Note: the PDK is modified. The flow below ran on ASAP7 with modified .lib files, in which the cells' delays, pin capacitances and power were randomly rescaled. The results are therefore not those of the original ASAP7. The other PDK files (.lef, .gds, wire RC) are unchanged.

==> src/rtl/jp_pkg.sv <==
// Shared definitions for the joypad responder: FSM states, button bit positions
// and frame constants.
package jp_pkg;

   typedef enum logic [1:0] {
      IDLE,
      LOAD,
      SHIFT,
      EMPTY
   } jp_state_e;

   localparam int unsigned BTN_A      = 0;
   localparam int unsigned BTN_B      = 1;
   localparam int unsigned BTN_SELECT = 2;
   localparam int unsigned BTN_START  = 3;
   localparam int unsigned BTN_UP     = 4;
   localparam int unsigned BTN_DOWN   = 5;
   localparam int unsigned BTN_LEFT   = 6;
   localparam int unsigned BTN_RIGHT  = 7;

   localparam int unsigned BITS_PER_FRAME = 8;
   localparam logic        SHIFT_FILL     = 1'b1;

endpackage

==> src/rtl/jp_sync.sv <==
// Multi-flop synchronizer for one asynchronous input with a configurable
// depth and reset value.
module jp_sync #(
   parameter int unsigned STAGES  = 2,
   parameter logic        RST_VAL = 1'b0
) (
   input  logic clk_i,
   input  logic rst_i,
   input  logic d_i,
   output logic q_o
);

   logic [STAGES-1:0] sync_q;

   always_ff @(posedge clk_i or posedge rst_i) begin
      if (rst_i) begin
         sync_q <= {STAGES{RST_VAL}};
      end else begin
         sync_q <= {sync_q[STAGES-2:0], d_i};
      end
   end

   assign q_o = sync_q[STAGES-1];

endmodule

==> src/rtl/jp_responder.sv <==
// Joypad responder: latches buttons on the connector latch and shifts them out
// on the connector clock. Optional A/B turbo is enabled by defining JP_TURBO_EN.
module jp_responder
   import jp_pkg::*;
#(
   parameter int unsigned SYNC_STAGES = 2,
   parameter int unsigned TURBO_DIV   = 4
) (
   input  logic       clk_in,
   input  logic       rst_in,
   input  logic [7:0] buttons_in,
   input  logic       jp_latch_in,
   input  logic       jp_clk_in,
   output logic       jp_data_out,
   output logic       frame_out,
   output logic [3:0] bit_cnt_out
);

   logic                      latch_s, clk_s;
   logic                      latch_prev_q, clk_prev_q;
   logic                      latch_fall, clk_rise;
   jp_state_e                 state_q, state_d;
   logic [BITS_PER_FRAME-1:0] shift_q, shift_d, load_val;
   logic [3:0]                cnt_q, cnt_d;
   logic                      data_q, data_d;
   logic                      frame_q, frame_d;

   if (SYNC_STAGES < 2 || SYNC_STAGES > 4) begin : g_bad_sync
      $error("jp_responder: SYNC_STAGES must be in 2..4");
   end
   if (TURBO_DIV < 1 || TURBO_DIV > 15) begin : g_bad_turbo
      $error("jp_responder: TURBO_DIV must be in 1..15");
   end

   jp_sync #(.STAGES(SYNC_STAGES), .RST_VAL(1'b0)) u_sync_latch (
      .clk_i (clk_in),
      .rst_i (rst_in),
      .d_i   (jp_latch_in),
      .q_o   (latch_s)
   );

   jp_sync #(.STAGES(SYNC_STAGES), .RST_VAL(1'b1)) u_sync_clk (
      .clk_i (clk_in),
      .rst_i (rst_in),
      .d_i   (jp_clk_in),
      .q_o   (clk_s)
   );

   assign latch_fall = latch_prev_q & ~latch_s;
   assign clk_rise   = clk_s & ~clk_prev_q;

`ifdef JP_TURBO_EN
   logic [3:0] turbo_cnt_q, turbo_cnt_d;
   logic       turbo_phase_q, turbo_phase_d;

   always_comb begin
      turbo_cnt_d   = turbo_cnt_q;
      turbo_phase_d = turbo_phase_q;
      if (latch_fall) begin
         if (turbo_cnt_q == 4'(TURBO_DIV - 1)) begin
            turbo_cnt_d   = '0;
            turbo_phase_d = ~turbo_phase_q;
         end else begin
            turbo_cnt_d = turbo_cnt_q + 4'd1;
         end
      end
   end

   always_ff @(posedge clk_in or posedge rst_in) begin
      if (rst_in) begin
         turbo_cnt_q   <= '0;
         turbo_phase_q <= 1'b0;
      end else begin
         turbo_cnt_q   <= turbo_cnt_d;
         turbo_phase_q <= turbo_phase_d;
      end
   end

   always_comb begin
      load_val        = buttons_in;
      load_val[BTN_A] = buttons_in[BTN_A] & turbo_phase_q;
      load_val[BTN_B] = buttons_in[BTN_B] & turbo_phase_q;
   end
`else
   assign load_val = buttons_in;
`endif

   // Latch level outranks everything, so a clock edge seen together with it never shifts.
   always_comb begin
      state_d = state_q;
      shift_d = shift_q;
      cnt_d   = cnt_q;
      frame_d = 1'b0;
      if (latch_s) begin
         state_d = LOAD;
         shift_d = load_val;
      end else if (latch_fall) begin
         state_d = SHIFT;
         cnt_d   = '0;
         frame_d = 1'b1;
      end else begin
         case (state_q)
            SHIFT: begin
               if (clk_rise) begin
                  shift_d = {SHIFT_FILL, shift_q[BITS_PER_FRAME-1:1]};
                  cnt_d   = cnt_q + 4'd1;
                  if (cnt_q == 4'(BITS_PER_FRAME - 1)) begin
                     state_d = EMPTY;
                  end
               end
            end
            LOAD:    state_d = IDLE;
            default: ;
         endcase
      end
      data_d = (state_q == EMPTY) ? 1'b0 : ~shift_q[0];
   end

   always_ff @(posedge clk_in or posedge rst_in) begin
      if (rst_in) begin
         latch_prev_q <= 1'b0;
         clk_prev_q   <= 1'b1;
         state_q      <= IDLE;
         shift_q      <= '0;
         cnt_q        <= '0;
         data_q       <= 1'b1;
         frame_q      <= 1'b0;
      end else begin
         latch_prev_q <= latch_s;
         clk_prev_q   <= clk_s;
         state_q      <= state_d;
         shift_q      <= shift_d;
         cnt_q        <= cnt_d;
         data_q       <= data_d;
         frame_q      <= frame_d;
      end
   end

   assign jp_data_out = data_q;
   assign frame_out   = frame_q;
   assign bit_cnt_out = cnt_q;

endmodule

==> config.mk <==
export PLATFORM = asap7
export DESIGN_NAME = jp_responder
export DESIGN_NICKNAME = d
export VERILOG_FILES = /design/src/rtl/jp_pkg.sv /design/src/rtl/jp_sync.sv /design/src/rtl/jp_responder.sv
export SDC_FILE = /design/constraint.sdc
export NUM_CORES = 1
export LEC_CHECK = 0
export BC_NLDM_LIB_FILES = /design/modified/asap7sc7p5t_AO_RVT_FF_nldm_211120.lib /design/modified/asap7sc7p5t_INVBUF_RVT_FF_nldm_220122.lib /design/modified/asap7sc7p5t_OA_RVT_FF_nldm_211120.lib /design/modified/asap7sc7p5t_SIMPLE_RVT_FF_nldm_211120.lib /design/modified/asap7sc7p5t_SEQ_RVT_FF_nldm_220123.lib
export CAP_MARGIN = 10
export CORE_MARGIN = 0.5
export CORE_UTILIZATION = 30
export CORNER = BC
export CTS_CLUSTER_SIZE = 10
export DETAILED_ROUTE_END_ITERATION = 6
export DONT_BUFFER_PORTS = 1
export GPL_TIMING_DRIVEN = 0
export PLACE_DENSITY_LB_ADDON = 0.1
export SETUP_SLACK_MARGIN = 5.0
export SYNTH_ARGS = -nofsm -noshare
export SYNTH_HDL_FRONTEND = slang
export SYNTH_HIERARCHICAL = 1
export SYNTH_MINIMUM_KEEP_SIZE = 0
export SYNTH_SLANG_ARGS = --single-unit
==> constraint.sdc <==
# times in ps, capacitances in fF
create_clock -name clk_in -period 215 [get_ports clk_in]
set_input_delay 43 -clock clk_in [delete_from_list [all_inputs] [get_ports clk_in]]
set_output_delay 43 -clock clk_in [all_outputs]
set_load 3 [all_outputs]
==> asap7_excerpts/config.mk <==
# From asap7/config.mk (excerpt)
# The design's config.mk overrides what is set with ?=.
export DONT_USE_CELLS          = *x1p*_ASAP7* *xp*_ASAP7*
export DONT_USE_CELLS          += SDF* ICG*
export IO_PLACER_H             ?= M4
export IO_PLACER_V             ?= M5
export MIN_ROUTING_LAYER       ?= M2
export MIN_CLK_ROUTING_LAYER   ?= M4
export MAX_ROUTING_LAYER       ?= M7
==> asap7_excerpts/tech.lef <==
# From asap7/lef/asap7_tech_1x_201209.lef (excerpt)
LAYER M2
  TYPE ROUTING ;
  DIRECTION HORIZONTAL ;
  WIDTH 0.018 ;
  PITCH 0.045 0.036 ;
END M2
LAYER M3
  TYPE ROUTING ;
  DIRECTION VERTICAL ;
  PITCH 0.036 ;
  WIDTH 0.018 ;
END M3
LAYER M4
  TYPE ROUTING ;
  DIRECTION HORIZONTAL ;
  PITCH 0.048 ;
  WIDTH 0.024 ;
END M4
LAYER M5
  TYPE ROUTING ;
  DIRECTION VERTICAL ;
  PITCH 0.048 ;
  WIDTH 0.024 ;
END M5
LAYER M6
  TYPE ROUTING ;
  DIRECTION HORIZONTAL ;
  PITCH 0.064 ;
  WIDTH 0.032 ;
END M6
LAYER M7
  TYPE ROUTING ;
  DIRECTION VERTICAL ;
  PITCH 0.064 ;
  WIDTH 0.032 ;
  TYPE ROUTING ;
  DIRECTION VERTICAL ;
END M7
# From asap7/lef/asap7sc7p5t_28_R_1x_220121a.lef (excerpt)
SITE asap7sc7p5t
  CLASS CORE ;
  SIZE 0.054 BY 0.270 ;
END asap7sc7p5t
==> asap7_excerpts/setRC.tcl <==
# From asap7/setRC.tcl (excerpt)
# Resistance in kohm and capacitance in fF, per um of wire. Final timing uses extracted values instead.
set_layer_rc -layer M2 -resistance 4.62311E-02 -capacitance 1.84542E-01
set_layer_rc -layer M3 -resistance 3.63251E-02 -capacitance 1.53955E-01
set_layer_rc -layer M4 -resistance 2.03083E-02 -capacitance 1.89434E-01
set_layer_rc -layer M5 -resistance 1.93005E-02 -capacitance 1.71593E-01
set_layer_rc -layer M6 -resistance 1.18619E-02 -capacitance 1.76146E-01
set_layer_rc -layer M7 -resistance 1.25311E-02 -capacitance 1.47030E-01
set_wire_rc -signal -resistance 3.23151E-02 -capacitance 1.73323E-01
set_wire_rc -clock -resistance 5.13971E-02 -capacitance 1.44549E-01
==> asap7_excerpts/modified/cells.lib <==
/* Modified .lib (not the original ASAP7 values) */
/* Excerpt of the modified library that the flow read. Cells: for some kinds of gate, the type with
   the most instances after synthesis (run 1). It also covers part of the worst setup path after
   layout (run 1). Delay tables are given for some arcs of that path, cut to the rows and columns
   near its slews and loads. Where several tables fit an arc's edges, the slowest sets its delay;
   tables that set no delay on this path are left out. Further tables are examples, with their first
   few index points only. Units and nominal conditions, the same in each file, are given once. Other
   cells, attributes and tables are omitted. */
/* /design/modified/asap7sc7p5t_AO_RVT_FF_nldm_211120.lib (modified) */
library (asap7sc7p5t_AO_RVT_FF_nldm_211120) {
  delay_model : table_lookup;
  capacitive_load_unit (1,ff);
  leakage_power_unit : "1pW";
  time_unit : "1ps";
  voltage_unit : "1V";
  nom_voltage : 0.77;
  lu_table_template (delay_template_7x7_x1) {
    variable_1 : input_net_transition;
    variable_2 : total_output_net_capacitance;
  }
  power_lut_template (power_template_7x7_x1) {
    variable_1 : input_transition_time;
    variable_2 : total_output_net_capacitance;
  }
  cell (AO22x1_ASAP7_75t_R) {
    area : 0.13122;
    leakage_power () {
      value : 81.9405;
    }
    pin (Y) {
      direction : output;
      function : "(A1 * A2) + (B1 * B2)";
      internal_power () {
        related_pin : "B2";
        when : "(!A1 * !A2 * B1)";
        rise_power (power_template_7x7_x1) {
          index_1 ("5, 10, 20");
          index_2 ("0.72, 1.44, 2.88");
          values ( \
            "0.150553, 0.156709, 0.163389", \
            "0.145445, 0.151242, 0.158002", \
            "0.14092, 0.144796, 0.150293" \
          );
        }
      }
    }
    pin (A1) {
      direction : input;
      capacitance : 0.435877;
    }
    pin (A2) {
      direction : input;
      capacitance : 0.473648;
    }
    pin (B1) {
      direction : input;
      capacitance : 0.46146;
    }
    pin (B2) {
      direction : input;
      capacitance : 0.489435;
    }
  }
  cell (AO22x2_ASAP7_75t_R) {
    area : 0.1458;
    pin (Y) {
      direction : output;
      function : "(A1 * A2) + (B1 * B2)";
      timing () {
        related_pin : "B2";
        timing_sense : positive_unate;
        timing_type : combinational;
        when : "(!A1 * A2 * B1)";
        cell_fall (delay_template_7x7_x1) {
          index_1 ("5, 10, 20");
          index_2 ("1.44, 2.88");
          values ( \
            "20.0058, 22.7641", \
            "21.6378, 24.2191", \
            "24.8523, 27.5925" \
          );
        }
      }
    }
    pin (A1) {
      direction : input;
      capacitance : 0.601339;
    }
    pin (A2) {
      direction : input;
      capacitance : 0.653565;
    }
    pin (B1) {
      direction : input;
      capacitance : 0.63985;
    }
    pin (B2) {
      direction : input;
      capacitance : 0.681204;
    }
  }
}
/* /design/modified/asap7sc7p5t_INVBUF_RVT_FF_nldm_220122.lib (modified) */
library (asap7sc7p5t_INVBUF_RVT_FF_nldm_211120) {
  lu_table_template (delay_template_7x7_x1) {
    variable_1 : input_net_transition;
    variable_2 : total_output_net_capacitance;
  }
  cell (BUFx2_ASAP7_75t_R) {
    area : 0.0729;
    leakage_power () {
      value : 73.062;
    }
    pin (Y) {
      direction : output;
      function : "A";
    }
    pin (A) {
      direction : input;
      capacitance : 0.577042;
    }
  }
  cell (BUFx3_ASAP7_75t_R) {
    area : 0.08748;
    pin (Y) {
      direction : output;
      function : "A";
      timing () {
        related_pin : "A";
        timing_sense : positive_unate;
        timing_type : combinational;
        cell_fall (delay_template_7x7_x1) {
          index_1 ("10, 20");
          index_2 ("5.76, 11.52");
          values ( \
            "14.1261, 17.8698", \
            "16.5329, 20.2866" \
          );
        }
      }
    }
    pin (A) {
      direction : input;
      capacitance : 0.693513;
    }
  }
  cell (INVx1_ASAP7_75t_R) {
    area : 0.04374;
    leakage_power () {
      value : 49.9028;
    }
    pin (Y) {
      direction : output;
      function : "!A";
      timing () {
        related_pin : "A";
        timing_sense : negative_unate;
        timing_type : combinational;
        cell_fall (delay_template_7x7_x1) {
          index_1 ("20, 40");
          index_2 ("0.72, 1.44");
          values ( \
            "7.21816, 9.85539", \
            "9.07049, 12.6262" \
          );
        }
      }
    }
    pin (A) {
      direction : input;
      capacitance : 0.676879;
    }
  }
}
/* /design/modified/asap7sc7p5t_OA_RVT_FF_nldm_211120.lib (modified) */
library (asap7sc7p5t_OA_RVT_FF_nldm_211120) {
  lu_table_template (delay_template_7x7_x1) {
    variable_1 : input_net_transition;
    variable_2 : total_output_net_capacitance;
  }
  cell (OA21x2_ASAP7_75t_R) {
    area : 0.10206;
    leakage_power () {
      value : 134.968;
    }
    pin (Y) {
      direction : output;
      function : "(A1 * B) + (A2 * B)";
      timing () {
        related_pin : "A2";
        timing_sense : positive_unate;
        timing_type : combinational;
        cell_fall (delay_template_7x7_x1) {
          index_1 ("10, 20");
          index_2 ("1.44, 2.88, 5.76");
          values ( \
            "25.2373, 28.5962, 34.2817", \
            "29.3772, 32.7524, 38.4249" \
          );
        }
      }
    }
    pin (A1) {
      direction : input;
      capacitance : 0.531787;
    }
    pin (A2) {
      direction : input;
      capacitance : 0.557701;
    }
    pin (B) {
      direction : input;
      capacitance : 0.547236;
    }
  }
}
/* /design/modified/asap7sc7p5t_SIMPLE_RVT_FF_nldm_211120.lib (modified) */
library (asap7sc7p5t_SIMPLE_RVT_FF_nldm_250407) {
  lu_table_template (delay_template_7x7) {
    variable_1 : input_net_transition;
    variable_2 : total_output_net_capacitance;
  }
  power_lut_template (power_template_7x7) {
    variable_1 : input_transition_time;
    variable_2 : total_output_net_capacitance;
  }
  cell (AND5x1_ASAP7_75t_R) {
    area : 0.11664;
    cell_leakage_power : 83.0687;
    leakage_power () {
      value : 83.0687;
    }
    pin (Y) {
      direction : output;
      function : "(A * B * C * D * E)";
      timing () {
        related_pin : "A";
        timing_sense : positive_unate;
        timing_type : combinational;
        cell_rise (delay_template_7x7) {
          index_1 ("5, 10, 20");
          index_2 ("5.76, 11.52");
          values ( \
            "30.9514, 43.6978", \
            "31.8727, 44.6101", \
            "33.8892, 46.639" \
          );
        }
      }
    }
    pin (A) {
      direction : input;
      capacitance : 0.418678;
    }
    pin (B) {
      direction : input;
      capacitance : 0.385569;
    }
    pin (C) {
      direction : input;
      capacitance : 0.384523;
    }
    pin (D) {
      direction : input;
      capacitance : 0.384285;
    }
    pin (E) {
      direction : input;
      capacitance : 0.4147;
    }
  }
  cell (NAND2x1_ASAP7_75t_R) {
    area : 0.08748;
    cell_leakage_power : 75.2135;
    leakage_power () {
      value : 75.2135;
    }
    pin (Y) {
      direction : output;
      function : "(!A) + (!B)";
      timing () {
        related_pin : "A";
        timing_sense : negative_unate;
        timing_type : combinational;
        cell_rise (delay_template_7x7) {
          index_1 ("5, 10");
          index_2 ("0.72, 1.44, 2.88");
          values ( \
            "6.66925, 8.39119, 11.7384", \
            "8.07882, 9.81105, 13.181" \
          );
        }
      }
      internal_power () {
        related_pin : "B";
        rise_power (power_template_7x7) {
          index_1 ("5, 10");
          index_2 ("0.72, 1.44");
          values ( \
            "0.481725, 0.526681", \
            "0.439362, 0.478366" \
          );
        }
      }
    }
    pin (A) {
      direction : input;
      capacitance : 0.820025;
    }
    pin (B) {
      direction : input;
      capacitance : 0.821218;
    }
  }
  cell (NOR2x1_ASAP7_75t_R) {
    area : 0.08748;
    cell_leakage_power : 38.0745;
    leakage_power () {
      value : 38.0745;
    }
    pin (Y) {
      direction : output;
      function : "(!A * !B)";
      timing () {
        related_pin : "A";
        timing_sense : negative_unate;
        timing_type : combinational;
        cell_rise (delay_template_7x7) {
          index_1 ("5, 10");
          index_2 ("0.72, 1.44, 2.88");
          values ( \
            "6.31528, 8.07355, 11.5125", \
            "7.44964, 9.26403, 12.7202" \
          );
        }
      }
    }
    pin (A) {
      direction : input;
      capacitance : 1.03497;
    }
    pin (B) {
      direction : input;
      capacitance : 1.04898;
    }
  }
  cell (OR4x2_ASAP7_75t_R) {
    area : 0.11664;
    cell_leakage_power : 134.502;
    leakage_power () {
      value : 134.502;
    }
    pin (Y) {
      direction : output;
      function : "(A) + (B) + (C) + (D)";
      timing () {
        related_pin : "C";
        timing_sense : positive_unate;
        timing_type : combinational;
        cell_fall (delay_template_7x7) {
          index_1 ("5, 10, 20");
          index_2 ("1.44, 2.88");
          values ( \
            "44.8422, 49.5645", \
            "46.1413, 50.8588", \
            "48.6317, 53.3472" \
          );
        }
      }
    }
    pin (A) {
      direction : input;
      capacitance : 0.532132;
    }
    pin (B) {
      direction : input;
      capacitance : 0.497316;
    }
    pin (C) {
      direction : input;
      capacitance : 0.495463;
    }
    pin (D) {
      direction : input;
      capacitance : 0.510069;
    }
  }
  cell (TIEHIx1_ASAP7_75t_R) {
    area : 0.04374;
    cell_leakage_power : 0.691877;
    leakage_power () {
      value : 0.691877;
    }
    pin (H) {
      direction : output;
      function : "1";
    }
  }
}
/* /design/modified/asap7sc7p5t_SEQ_RVT_FF_nldm_220123.lib (modified) */
library (asap7sc7p5t_SEQ_RVT_FF_nldm_220123) {
  lu_table_template (delay_template_7x7) {
    variable_1 : input_net_transition;
    variable_2 : total_output_net_capacitance;
  }
  power_lut_template (passive_power_template_7x1) {
    variable_1 : input_transition_time;
  }
  cell (DFFASRHQNx1_ASAP7_75t_R) {
    area : 0.37908;
    leakage_power () {
      value : 244.059;
    }
    pin (QN) {
      direction : output;
      function : "IQN";
      timing () {
        related_pin : "CLK";
        timing_sense : non_unate;
        timing_type : rising_edge;
        cell_rise (delay_template_7x7) {
          index_1 ("10, 20");
          index_2 ("2.88, 5.76");
          values ( \
            "43.0501, 51.7585", \
            "45.487, 54.1981" \
          );
        }
      }
    }
    pin (CLK) {
      direction : input;
      capacitance : 0.4629;
      internal_power () {
        when : "(!D * !RESETN * !SETN * !QN)";
        rise_power (passive_power_template_7x1) {
          index_1 ("5, 10");
          values ( \
            "0.39471, 0.388999" \
          );
        }
      }
    }
    pin (D) {
      direction : input;
      capacitance : 0.573555;
    }
    pin (RESETN) {
      direction : input;
      capacitance : 0.738676;
    }
    pin (SETN) {
      direction : input;
      capacitance : 1.0713;
    }
    ff (IQN,IQNN) {
      clear : "!SETN";
      clocked_on : "CLK";
      next_state : "!D";
      preset : "!RESETN";
    }
  }
}
# results with the modified .lib
The excerpt's cells in the synthesized netlist (run 1):

Instances and area
* DFFASRHQNx1: count 22, area 8.340 µm²
* INVx1: count 13, area 0.569 µm²
* NAND2x1: count 7, area 0.612 µm²
* AO22x1: count 6, area 0.787 µm²
* OA21x2: count 4, area 0.408 µm²
* NOR2x1: count 4, area 0.350 µm²
* AND5x1: count 3, area 0.350 µm²
* OR4x2: count 3, area 0.350 µm²
* BUFx2: count 3, area 0.219 µm²
* TIEHIx1: count 3, area 0.131 µm²
* AO22x2: count 1, area 0.146 µm²
* BUFx3: count 1, area 0.087 µm²
* other types (12): count 29, area 2.799 µm²
* total: count 99, area 15.149 µm²

Slew, load and delay along the final worst setup path (run 1):

Extracted parasitics: loads include the wires, and delays are computed at the effective capacitance, not at the whole load.

* path kind: reg-to-reg
* clock arrival at the launching flip-flop: 25.6 ps

Arcs
* DFFASRHQNx1: timing arc CLK -> QN, edges rise -> rise, wire delay to the input 0.0 ps, slew at the input 18.9 ps, load capacitance 5.05 fF, cell delay 51.6 ps, arrival at the output 77.2 ps
* INVx1: timing arc A -> Y, edges rise -> fall, wire delay to the input 0.2 ps, slew at the input 37.1 ps, load capacitance 1.17 fF, cell delay 10.9 ps, arrival at the output 88.3 ps
* OR4x2: timing arc C -> Y, edges fall -> fall, wire delay to the input 0.1 ps, slew at the input 13.6 ps, load capacitance 0.76 fF, cell delay 44.8 ps, arrival at the output 133.2 ps
* BUFx3: timing arc A -> Y, edges fall -> fall, wire delay to the input 0.1 ps, slew at the input 14.4 ps, load capacitance 7.73 fF, cell delay 16.2 ps, arrival at the output 149.4 ps
* OA21x2: timing arc A2 -> Y, edges fall -> fall, wire delay to the input 0.4 ps, slew at the input 13.3 ps, load capacitance 0.75 fF, cell delay 25.0 ps, arrival at the output 174.8 ps
* AO22x2: timing arc B2 -> Y, edges fall -> fall, wire delay to the input 0.1 ps, slew at the input 8.7 ps, load capacitance 0.74 fF, cell delay 19.9 ps, arrival at the output 194.7 ps

* data arrival time: 194.8 ps
* data required time: 238.5 ps
* setup slack: 43.7 ps

# results with the modified .lib
==> impl_metrics.env, run 1 <==
export IMPL_power_frac_seq_pct=60.4
export IMPL_io_buffers=0
export IMPL_setup_violations=0
export IMPL_num_fill_cells=246
export IMPL_fin_tns_setup_ps=0
export IMPL_yosysSeqAreaShare_pct=55.1
export IMPL_hpwl_um=176
export IMPL_cts_made_buffers=3
export IMPL_drv_slew=0
export IMPL_ios=18
export IMPL_die_w_um=8.11
export IMPL_dp_slack_ps=45.6
export IMPL_vdd_ir_drop_max_mv=2.46
export IMPL_dieHeight_um=8.11
export IMPL_yosysWarnings=34
export IMPL_worst_slew_pin_slew_ps=110
export IMPL_critPathLaunch="latch_prev_q"
export IMPL_clk_latency_ps=26
export IMPL_timing_rr_end="shift_q[6]"
export IMPL_utilization_pct=36.1
export IMPL_final_cell_area_um2=17.8
export IMPL_worstPathArrival_ps=195
export IMPL_fin_ws_ps=43.7
export IMPL_timing_final_crit_share_pct=79.7
export IMPL_syn_area_per_cell_um2=0.153
export IMPL_ys_seq_elements=22
export IMPL_dr_pass1_iters=2
export IMPL_powerDensity_nw_per_um2=14500
export IMPL_synth_top_area_share_pct=55.1
export IMPL_hold_path_class="primary input to flop"
export IMPL_final_nets=136
export IMPL_rows=26
export IMPL_fp_coreArea_um2=49.3
export IMPL_first_global_vias=904
export IMPL_post_cts_setup_buffers=0
export IMPL_cts_buffer_depth=2
export IMPL_fmax_ghz=5.84
export IMPL_initial_core_util_pct=30.7
export IMPL_ant_nets=0
export IMPL_grt_start_max_net_pins=19
export IMPL_final_cell_mix="DFFASRHQNx1 (22), TIEHIx1 (22), INVx1 (13)"
export IMPL_final_layout_size_suffix_gt1_share_pct=22.1
export IMPL_hold_violations=0
export IMPL_ys_top_cells_by_area="DFFASRHQNx1 (55%), AO22x1 (5.2%), AOI21x1 (4.6%)"
export IMPL_leakage_nw=8.23
export IMPL_syn_to_final_growth_pct=17.4
export IMPL_p_switching_mw=0.0702
export IMPL_route_detailed_drc=0
export IMPL_place_congestion=0.496
export IMPL_cts_tree="built"
export IMPL_grt_overflow=0
export IMPL_drt_total_wl_um=245
export IMPL_switching_share_pct=27.2
export IMPL_clkPwrFrac_pct=25.2
export IMPL_viasPerCell=5.41
export IMPL_grt_pass1_wl_um=409
export IMPL_htreeDepth=1
export IMPL_outcome="finished, final reports clean"
export IMPL_drt_initial_drc_count=28
export IMPL_placed_area_um2=17.5
export IMPL_antennaDiodeCount=0
export IMPL_grt_total_usage_pct=4.99
export IMPL_r2r_start="latch_prev_q"
export IMPL_wl_per_cell_um=1.41
export IMPL_num_vias=941
export IMPL_cts_sinks=22
export IMPL_syn_area_um2=15.1
export IMPL_rsz0062_at_grt="false"
export IMPL_r2r_slack_ps=44
export IMPL_crit_end="shift_q[6]"
export IMPL_r2r_cells=5
export IMPL_die_area_um2=65.7
export IMPL_finClkSkew_ps=1.95
export IMPL_crit_fanout=8
export IMPL_start_kind="flop"
export IMPL_crit_required_ps=238
export IMPL_clk_pin_slew_ps=19
export IMPL_cts_root_buf="BUFx2"
export IMPL_fin_crit_ps=171
export IMPL_relSlewSlack_pct=65.7
export IMPL_synth_area_leader_cell="DFFASRHQNx1"
export IMPL_synth_cell_types=24
export IMPL_syn_inst=99
export IMPL_end_kind="flop"
export IMPL_critical_path_class="flop to flop"
export IMPL_p_comb_share_pct=14.4
export IMPL_intPower_mw=0.188
export IMPL_drv_cap=0
-- state kept, by name, indices dropped and copies added (netlist names) --
| signal | cells |
|---|---|
| u_sync_clk/sync_q | 2 |
| clk_prev_q | 1 |
| frame_out | 1 |
| u_sync_latch/sync_q | 2 |
| state_q | 2 |
| latch_prev_q | 1 |
| bit_cnt_out | 4 |
| jp_data_out | 1 |
| shift_q | 8 |
-- power by group through the flow --
stage | Combinational [mW] | Sequential, mW | Clock [mW]
2_1_floorplan | 0.0337 | 0.159 | 0
3_3_place_gp | 0.0363 | 0.160 | 0
3_5_place_dp | 0.0366 | 0.160 | 0
4_1_cts | 0.0376 | 0.156 | 0.0686
5_1_grt | 0.0394 | 0.156 | 0.0723
6_report | 0.0372 | 0.156 | 0.0651
-- cells by family (layout without fill, tap and decap cells) --
kind of cell,after synthesis,count (layout),share of synthesized area [%]
buffers and inverters,23,27,8.66
other,3,22,0.866
and+or+nand+nor,28,28,18.4
DFF,22,22,55.1
AOI/OAI and AO/OA,23,23,17.0
-- synthesized netlist by cell type --
cell type,n
INVx3,6
AND2x2,1
INVx1,13
NOR2x1,4
AO21x1,5
OR3x1,2
BUFx2,3
AND4x1,2
AO22x1,6
DFFASRHQNx1,22
OR3x2,1
AO22x2,1
BUFx3,1
OR4x2,3
AND4x2,1
AO21x2,1
AOI21x1,6
AND5x1,3
AND3x1,2
OR5x1,1
OA21x2,4
TIEHIx1,3
NAND2x1,7
NAND2x2,1
-- repair_timing --
action,in CTS,in global routing
resized for setup,0,0
endpoints found under the hold margin,4,0
setup endpoints to repair,0,0
hold buffers,1,0
-- worst max-delay path, cell delays in order (launching register included) --
cell	delay (ps)
DFFASRHQNx1	52
INVx1	11
OR4x2	45
BUFx3	16
OA21x2	25
AO22x2	20
-- per-stage QoR --
step	hold slack (ps)	cells	power, mW
final	3.72	174	0.258
after global routing	1.93	174	0.268
after CTS	2.84	174	0.262
after detailed placement	27.0	170	0.196
after global placement	26.9	170	0.196
after floorplan	26.1	118	0.192
-- how the worst min path moves through the flow --
stage	from	endpoint	slack, ps	cells after the start
global route	jp_clk_in	u_sync_clk/sync_q[0]	2	0
CTS	jp_clk_in	u_sync_clk/sync_q[0]	3	0
global placement	rst_in	u_sync_clk/sync_q[0]	27	1
detailed placement	rst_in	u_sync_clk/sync_q[0]	27	1
finish	jp_latch_in	u_sync_latch/sync_q[0]	4	0
floorplan	rst_in	u_sync_clk/sync_q[0]	26	1
-- area by class of cell --
cell class                      instances  area (um2)  area share [%]
Multi-Input combinational cell         51        5.37            30.2
Clock buffer                            3       0.219            1.23
Sequential cell                        22        8.34            46.9
Tap cell                               52        1.52            8.52
Tie cell                               22       0.962            5.41
Timing Repair Buffer                    1      0.0729           0.410
Buffer                                  4       0.306            1.72
Inverter                               19        1.01            5.66
-- layer usage --
layer  up-vias  wire length [um]  GRT usage [%]
M7           -                 0              0
M6           0                 0              0
M5           0                 9           2.23
M4          13                16           1.44
M3          40               117           9.47
M2         534               102           11.4
M1         354                 -              -
Note: power is estimated with default switching activity, not from simulation.
==> inputs of run 2 (changes only) <==
- clock period: 215 -> 157 ps (I/O delays scaled with it)
# results with the modified .lib
==> run 2 against run 1 <==
  * The run now ends with negative setup slack unresolved
  * Critical path type unchanged
  * Combinational power rose by 84%
  * Global-route usage grew 0.69 points
  * Clock power rose by 38%
  * Total power is 44% higher
  * Register-to-register slack got worse by 45 ps
==> impl_metrics.env, run 2 (synthesized netlist as in run 1, its figures left out) <==
export IMPL_wl_m2_um=107
export IMPL_r2r_start="state_q[0]"
export IMPL_slowest_delay_ps=40
export IMPL_violations="negative setup slack"
export IMPL_clk_latency_ps=27
export IMPL_multi_input_comb_area_um2=5.72
export IMPL_ant_nets=0
export IMPL_worst_hold_startpoint="buttons_in[6]"
export IMPL_critical_path_class="flop to flop"
export IMPL_powerDensity_nw_per_um2=18900
export IMPL_instances_no_fill=189
export IMPL_timing_final_crit_share_pct=101
export IMPL_route_detailed_drc=0
export IMPL_dp_cells=170
export IMPL_relSlewSlack_pct=66.2
export IMPL_num_vias=992
export IMPL_clk_pin_slew_ps=19
export IMPL_dieHeight_um=8.11
export IMPL_cts_root_buf="BUFx2"
export IMPL_rsz0062_at_grt="true"
export IMPL_num_fill_cells=265
export IMPL_end_kind="flop"
export IMPL_htreeDepth=1
export IMPL_viasPerCell=5.25
export IMPL_cts_buffer_depth=2
export IMPL_regMostFlops="shift_q"
export IMPL_wl_per_cell_um=1.40
export IMPL_fp_coreArea_um2=49.3
export IMPL_largest_register_ffs=8
export IMPL_hold_violations=0
export IMPL_hold_depth=1
export IMPL_wl_m3_um=133
export IMPL_die_w_um=8.11
export IMPL_maxUsedRoutingLayer="M5"
export IMPL_placed_area_um2=17.5
export IMPL_whs_endpoint="shift_q[6]"
export IMPL_holdWs_ps=6.53
export IMPL_grt_overflow=0
export IMPL_grt_start_max_net_pins=19
export IMPL_grt_pass1_wl_um=468
export IMPL_ios=18
export IMPL_initial_core_util_pct=30.7
export IMPL_grt_total_usage_pct=5.67
export IMPL_final_nets=151
export IMPL_hold_path_class="primary input to flop"
export IMPL_vdd_ir_drop_max_mv=3.19
export IMPL_cts_tree="built"
export IMPL_crit_chain="BUFx3, NAND2x2, OR3x2, OR5x1, AO21x2"
export IMPL_drv_cap=0
export IMPL_cts_made_buffers=3
export IMPL_first_global_vias=1068
export IMPL_r2r_slack_ps=-2
export IMPL_m4_length_um=14
export IMPL_syn_to_final_growth_pct=29.8
export IMPL_crit_required_ps=181
export IMPL_rows=26
export IMPL_fin_ws_ps=-1.60
export IMPL_area_sequential_um2=8.34
export IMPL_cp_slowest_cell="OR5x1"
export IMPL_hpwl_um=183
export IMPL_final_cell_mix="DFFASRHQNx1 (22), TIEHIx1 (22), INVx1 (13)"
export IMPL_setup_violations=1
export IMPL_place_congestion=0.485
export IMPL_cts_sinks=22
export IMPL_worstPathArrival_ps=182
export IMPL_dr_pass1_iters=2
export IMPL_die_area_um2=65.7
export IMPL_io_buffers=0
export IMPL_critPathLaunch="state_q[0]"
export IMPL_drv_slew=0
export IMPL_start_kind="flop"
export IMPL_finClkSkew_ps=2.20
export IMPL_timing_rr_end="bit_cnt_out[3]"
export IMPL_fmax_ghz=6.31
export IMPL_worst_slew_pin_slew_ps=108
export IMPL_final_layout_size_suffix_gt1_share_pct=37.2
export IMPL_crit_fanout=6
export IMPL_fin_tns_setup_ps=-1.60
export IMPL_final_cell_area_um2=19.7
export IMPL_drt_initial_drc_count=14
export IMPL_fin_crit_ps=159
export IMPL_antennaDiodeCount=0
export IMPL_drt_total_wl_um=264
export IMPL_leakage_nw=10.3
export IMPL_outcome="finished, violations left"
export IMPL_r2r_cells=5
[run 2: changes by cell type in the layout (fill, tap and decap cells not counted), sizes merged]
cell / before / now
BUF: 8 / 23
[run 2: repair_timing]
item                                    CTS  global route
pin swaps                                 4             1
hold endpoints to repair                  6             2
hold buffers                              6             1
resized for setup                         9             4
cloned                                    0             0
endpoints found under the setup margin   11             9
setup buffers                             9             0
[run 2: how the worst max path moves through the flow]
stage	endpoint	slack, ps
detailed placement	shift_q[6]	-9
CTS	bit_cnt_out[3]	-1
global placement	shift_q[6]	-9
global route	bit_cnt_out[3]	-5
floorplan	shift_q[6]	-2
finish	bit_cnt_out[3]	-2
[run 2: routing by layer]
metal | up-vias | global-route usage, %
M2 | 561 | 12.5
M1 | 384 | -
M7 | - | 0
M5 | 0 | 2.17
M4 | 13 | 1.75
M6 | 0 | 0
M3 | 34 | 11.4
[run 2: area by class of cell]
type	count	share of cell area [%]
Buffer	4	2.22
Clock buffer	3	1.11
Multi-Input combinational cell	51	29.1
Tie cell	22	4.89
Inverter	19	5.11
Sequential cell	22	42.4
Timing Repair Buffer	16	7.49
Tap cell	52	7.71
[run 2: report_power, final]
part | switching, mW | internal, mW | leakage, nW
registers | 0.0112 | 0.202 | 3.21
logic | 0.0313 | 0.0371 | 6.94
clock network | 0.0587 | 0.0314 | 0.110
total | 0.101 | 0.270 | 10.3
[run 2: through the flow]
step                      worst slack (ps)  util [%]  power (mW)
after detailed placement             -8.59      35.5       0.269
after floorplan                      -2.18         -       0.263
after global routing                 -4.52      39.9       0.384
after CTS                            -1.07      39.6       0.373
after global placement               -8.54      35.5       0.268
final                                -1.60      39.9       0.371
[run 2: worst max-delay path: cells and delay by family (launching register included)]
family,cells,cell delay [ps]
simple gates,3,83
buf+inv,1,13
flops,1,37
compound gates,1,22
==> inputs of run 3 (changes only) <==
- TNS_END_PERCENT: default -> 10
# results with the modified .lib
==> run 3 against run 2 <==
  * The run still ends with negative setup slack unresolved
  * Worst setup slack got worse by 0.98 ps
  * Global-route usage fell by 0.32 points
  * Worst hold slack got worse by 0.54 ps
  * Cell count shrank 1.6%
  * Sequential cell count stayed put
  * Wire length fell by 1.1%
  * Die area unchanged
  * Via count grew 0.20%
  * Utilization is 1.2 points lower
  * Sequential share of layout area rose by 1.3 points
  * Register-to-register slack about the same
  * Critical path type unchanged
==> impl_metrics.env, run 3 (synthesized netlist as in run 1, its figures left out) <==
export IMPL_utilization_pct=38.7
export IMPL_crit_required_ps=182
export IMPL_die_area_um2=65.7
export IMPL_cts_tree="built"
export IMPL_end_kind="flop"
export IMPL_final_cell_area_um2=19.1
export IMPL_grt_pass1_wl_um=437
export IMPL_num_vias=994
export IMPL_drv_slew=0
export IMPL_worst_slew_pin_slew_ps=110
export IMPL_grt_util_m4_pct=1.82
export IMPL_num_fill_cells=240
export IMPL_dieHeight_um=8.11
export IMPL_dp_slack_ps=-8.40
export IMPL_worstPathArrival_ps=185
export IMPL_place_congestion=0.495
export IMPL_route_detailed_drc=0
export IMPL_cts_made_buffers=3
export IMPL_relSlewSlack_pct=65.5
export IMPL_use_m2_pct=12.5
export IMPL_wl_per_cell_um=1.40
export IMPL_use_m3_pct=9.90
export IMPL_grt_start_max_net_pins=19
export IMPL_grt_total_usage_pct=5.36
export IMPL_design_power_total_mw=0.401
export IMPL_final_nets=147
export IMPL_final_layout_size_suffix_gt1_share_pct=29.1
export IMPL_instances_no_fill=186
export IMPL_area_sequential_um2=8.34
export IMPL_fin_crit_ps=160
export IMPL_intPower_mw=0.297
export IMPL_rsz0062_at_grt="true"
export IMPL_switching_share_pct=25.9
export IMPL_wl_m3_um=122
export IMPL_p_comb_share_pct=14.9
export IMPL_clkPwrFrac_pct=32.1
export IMPL_largest_register_ffs=8
export IMPL_fin_tns_setup_ps=-9.27
export IMPL_drv_cap=0
export IMPL_cts_buffer_depth=2
export IMPL_drt_total_wl_um=261
export IMPL_hold_violations=0
export IMPL_dr_pass1_iters=2
export IMPL_grt_overflow=0
export IMPL_antennaDiodeCount=0
export IMPL_fp_coreArea_um2=49.3
export IMPL_m4_length_um=17
export IMPL_hpwl_um=176
export IMPL_crit_fanout=6
export IMPL_clk_pin_slew_ps=20
export IMPL_wl_m2_um=111
export IMPL_cts_root_buf="BUFx2"
export IMPL_ios=18
export IMPL_syn_to_final_growth_pct=26.0
export IMPL_powerDensity_nw_per_um2=21000
export IMPL_viasPerCell=5.34
export IMPL_hold_path_class="primary input to flop"
export IMPL_htreeDepth=1
export IMPL_violations="negative setup slack"
export IMPL_drt_initial_drc_count=27
export IMPL_p_switching_mw=0.104
export IMPL_finClkSkew_ps=2.93
export IMPL_power_frac_seq_pct=53.0
export IMPL_placed_area_um2=17.5
export IMPL_holdWs_ps=5.99
export IMPL_ant_nets=0
export IMPL_setup_violations=8
export IMPL_io_buffers=0
export IMPL_regMostFlops="shift_q"
export IMPL_initial_core_util_pct=30.7
export IMPL_clk_latency_ps=27
export IMPL_dp_cells=170
export IMPL_start_kind="flop"
export IMPL_outcome="finished, violations left"
export IMPL_first_global_vias=963
export IMPL_leakage_nw=9.48
export IMPL_vdd_ir_drop_max_mv=4.02
export IMPL_critical_path_class="flop to flop"
export IMPL_final_cell_mix="DFFASRHQNx1 (22), TIEHIx1 (22), INVx1 (13)"
export IMPL_rows=26
export IMPL_cts_sinks=22
export IMPL_die_w_um=8.11
export IMPL_timing_final_crit_share_pct=102
export IMPL_fin_ws_ps=-2.58
export IMPL_grt_busiest_layer="M2"
export IMPL_fmax_ghz=6.27
export IMPL_multi_input_comb_area_um2=5.37
-- run 3: changes by cell type in the layout (fill, tap and decap cells not counted) --
| cell | before | now |
|---|---|---|
| AO22x1 | 2 | 6 |
| AO22x2 | 5 | 1 |
| BUFx3 | 6 | 3 |
| BUFx6f | 5 | 4 |
| BUFx8 | 0 | 1 |
| NAND2x1 | 2 | 7 |
| NAND2x2 | 6 | 1 |
-- run 3: path summary, 6_finish.rpt --
kind / from / to / slack [ps] / cells past startpoint
min: buttons_in[6] / shift_q[6] / 6 / 1
max in group asynchronous: rst_in / jp_data_out / 97 / 1
min reg2reg: u_sync_clk/sync_q[0] / u_sync_clk/sync_q[1] / 31 / 1
max: state_q[0] / bit_cnt_out[3] / -3 / 4
min in group asynchronous: rst_in / u_sync_latch/sync_q[1] / 9 / 3
max reg2reg: state_q[0] / bit_cnt_out[3] / -3 / 4
-- run 3: cell type report --
type	instances	share of cell area, %
Inverter	19	5.27
Buffer	4	2.29
Tap cell	52	7.95
Tie cell	22	5.04
Multi-Input combinational cell	51	28.1
Clock buffer	4	2.06
Sequential cell	22	43.7
Timing Repair Buffer	12	5.58
-- run 3: what timing repair did --
action / in CTS / in global routing
hold buffers: 7 / 0
endpoints found under the setup margin: 11 / 11
pin swaps: 6 / 2
resized for setup: 3 / 0
setup buffers: 5 / 0
hold endpoints to repair: 6 / 0
-- run 3: per-layer routing --
metal  vias to the layer above  part of all wire, %
M7                           -                    0
M6                           0                    0
M5                           0                  3.8
M4                          11                  6.5
M3                          38                   47
M2                         568                   43
M1                         377                    -
-- run 3: power by group through the flow --
stage	Combinational, mW	Sequential [mW]	Clock [mW]
after floorplan	0.0462	0.217	0
after global placement	0.0498	0.219	0
after detailed placement	0.0498	0.219	0
after CTS	0.0598	0.212	0.131
after global routing	0.0631	0.213	0.137
final	0.0597	0.212	0.129
-- run 3: critical path: stages, from the launching register on --
cell and delay [ps]:
DFFASRHQNx1 51, NAND2x2 8, OR3x2 35, OR5x1 40, AO21x2 22
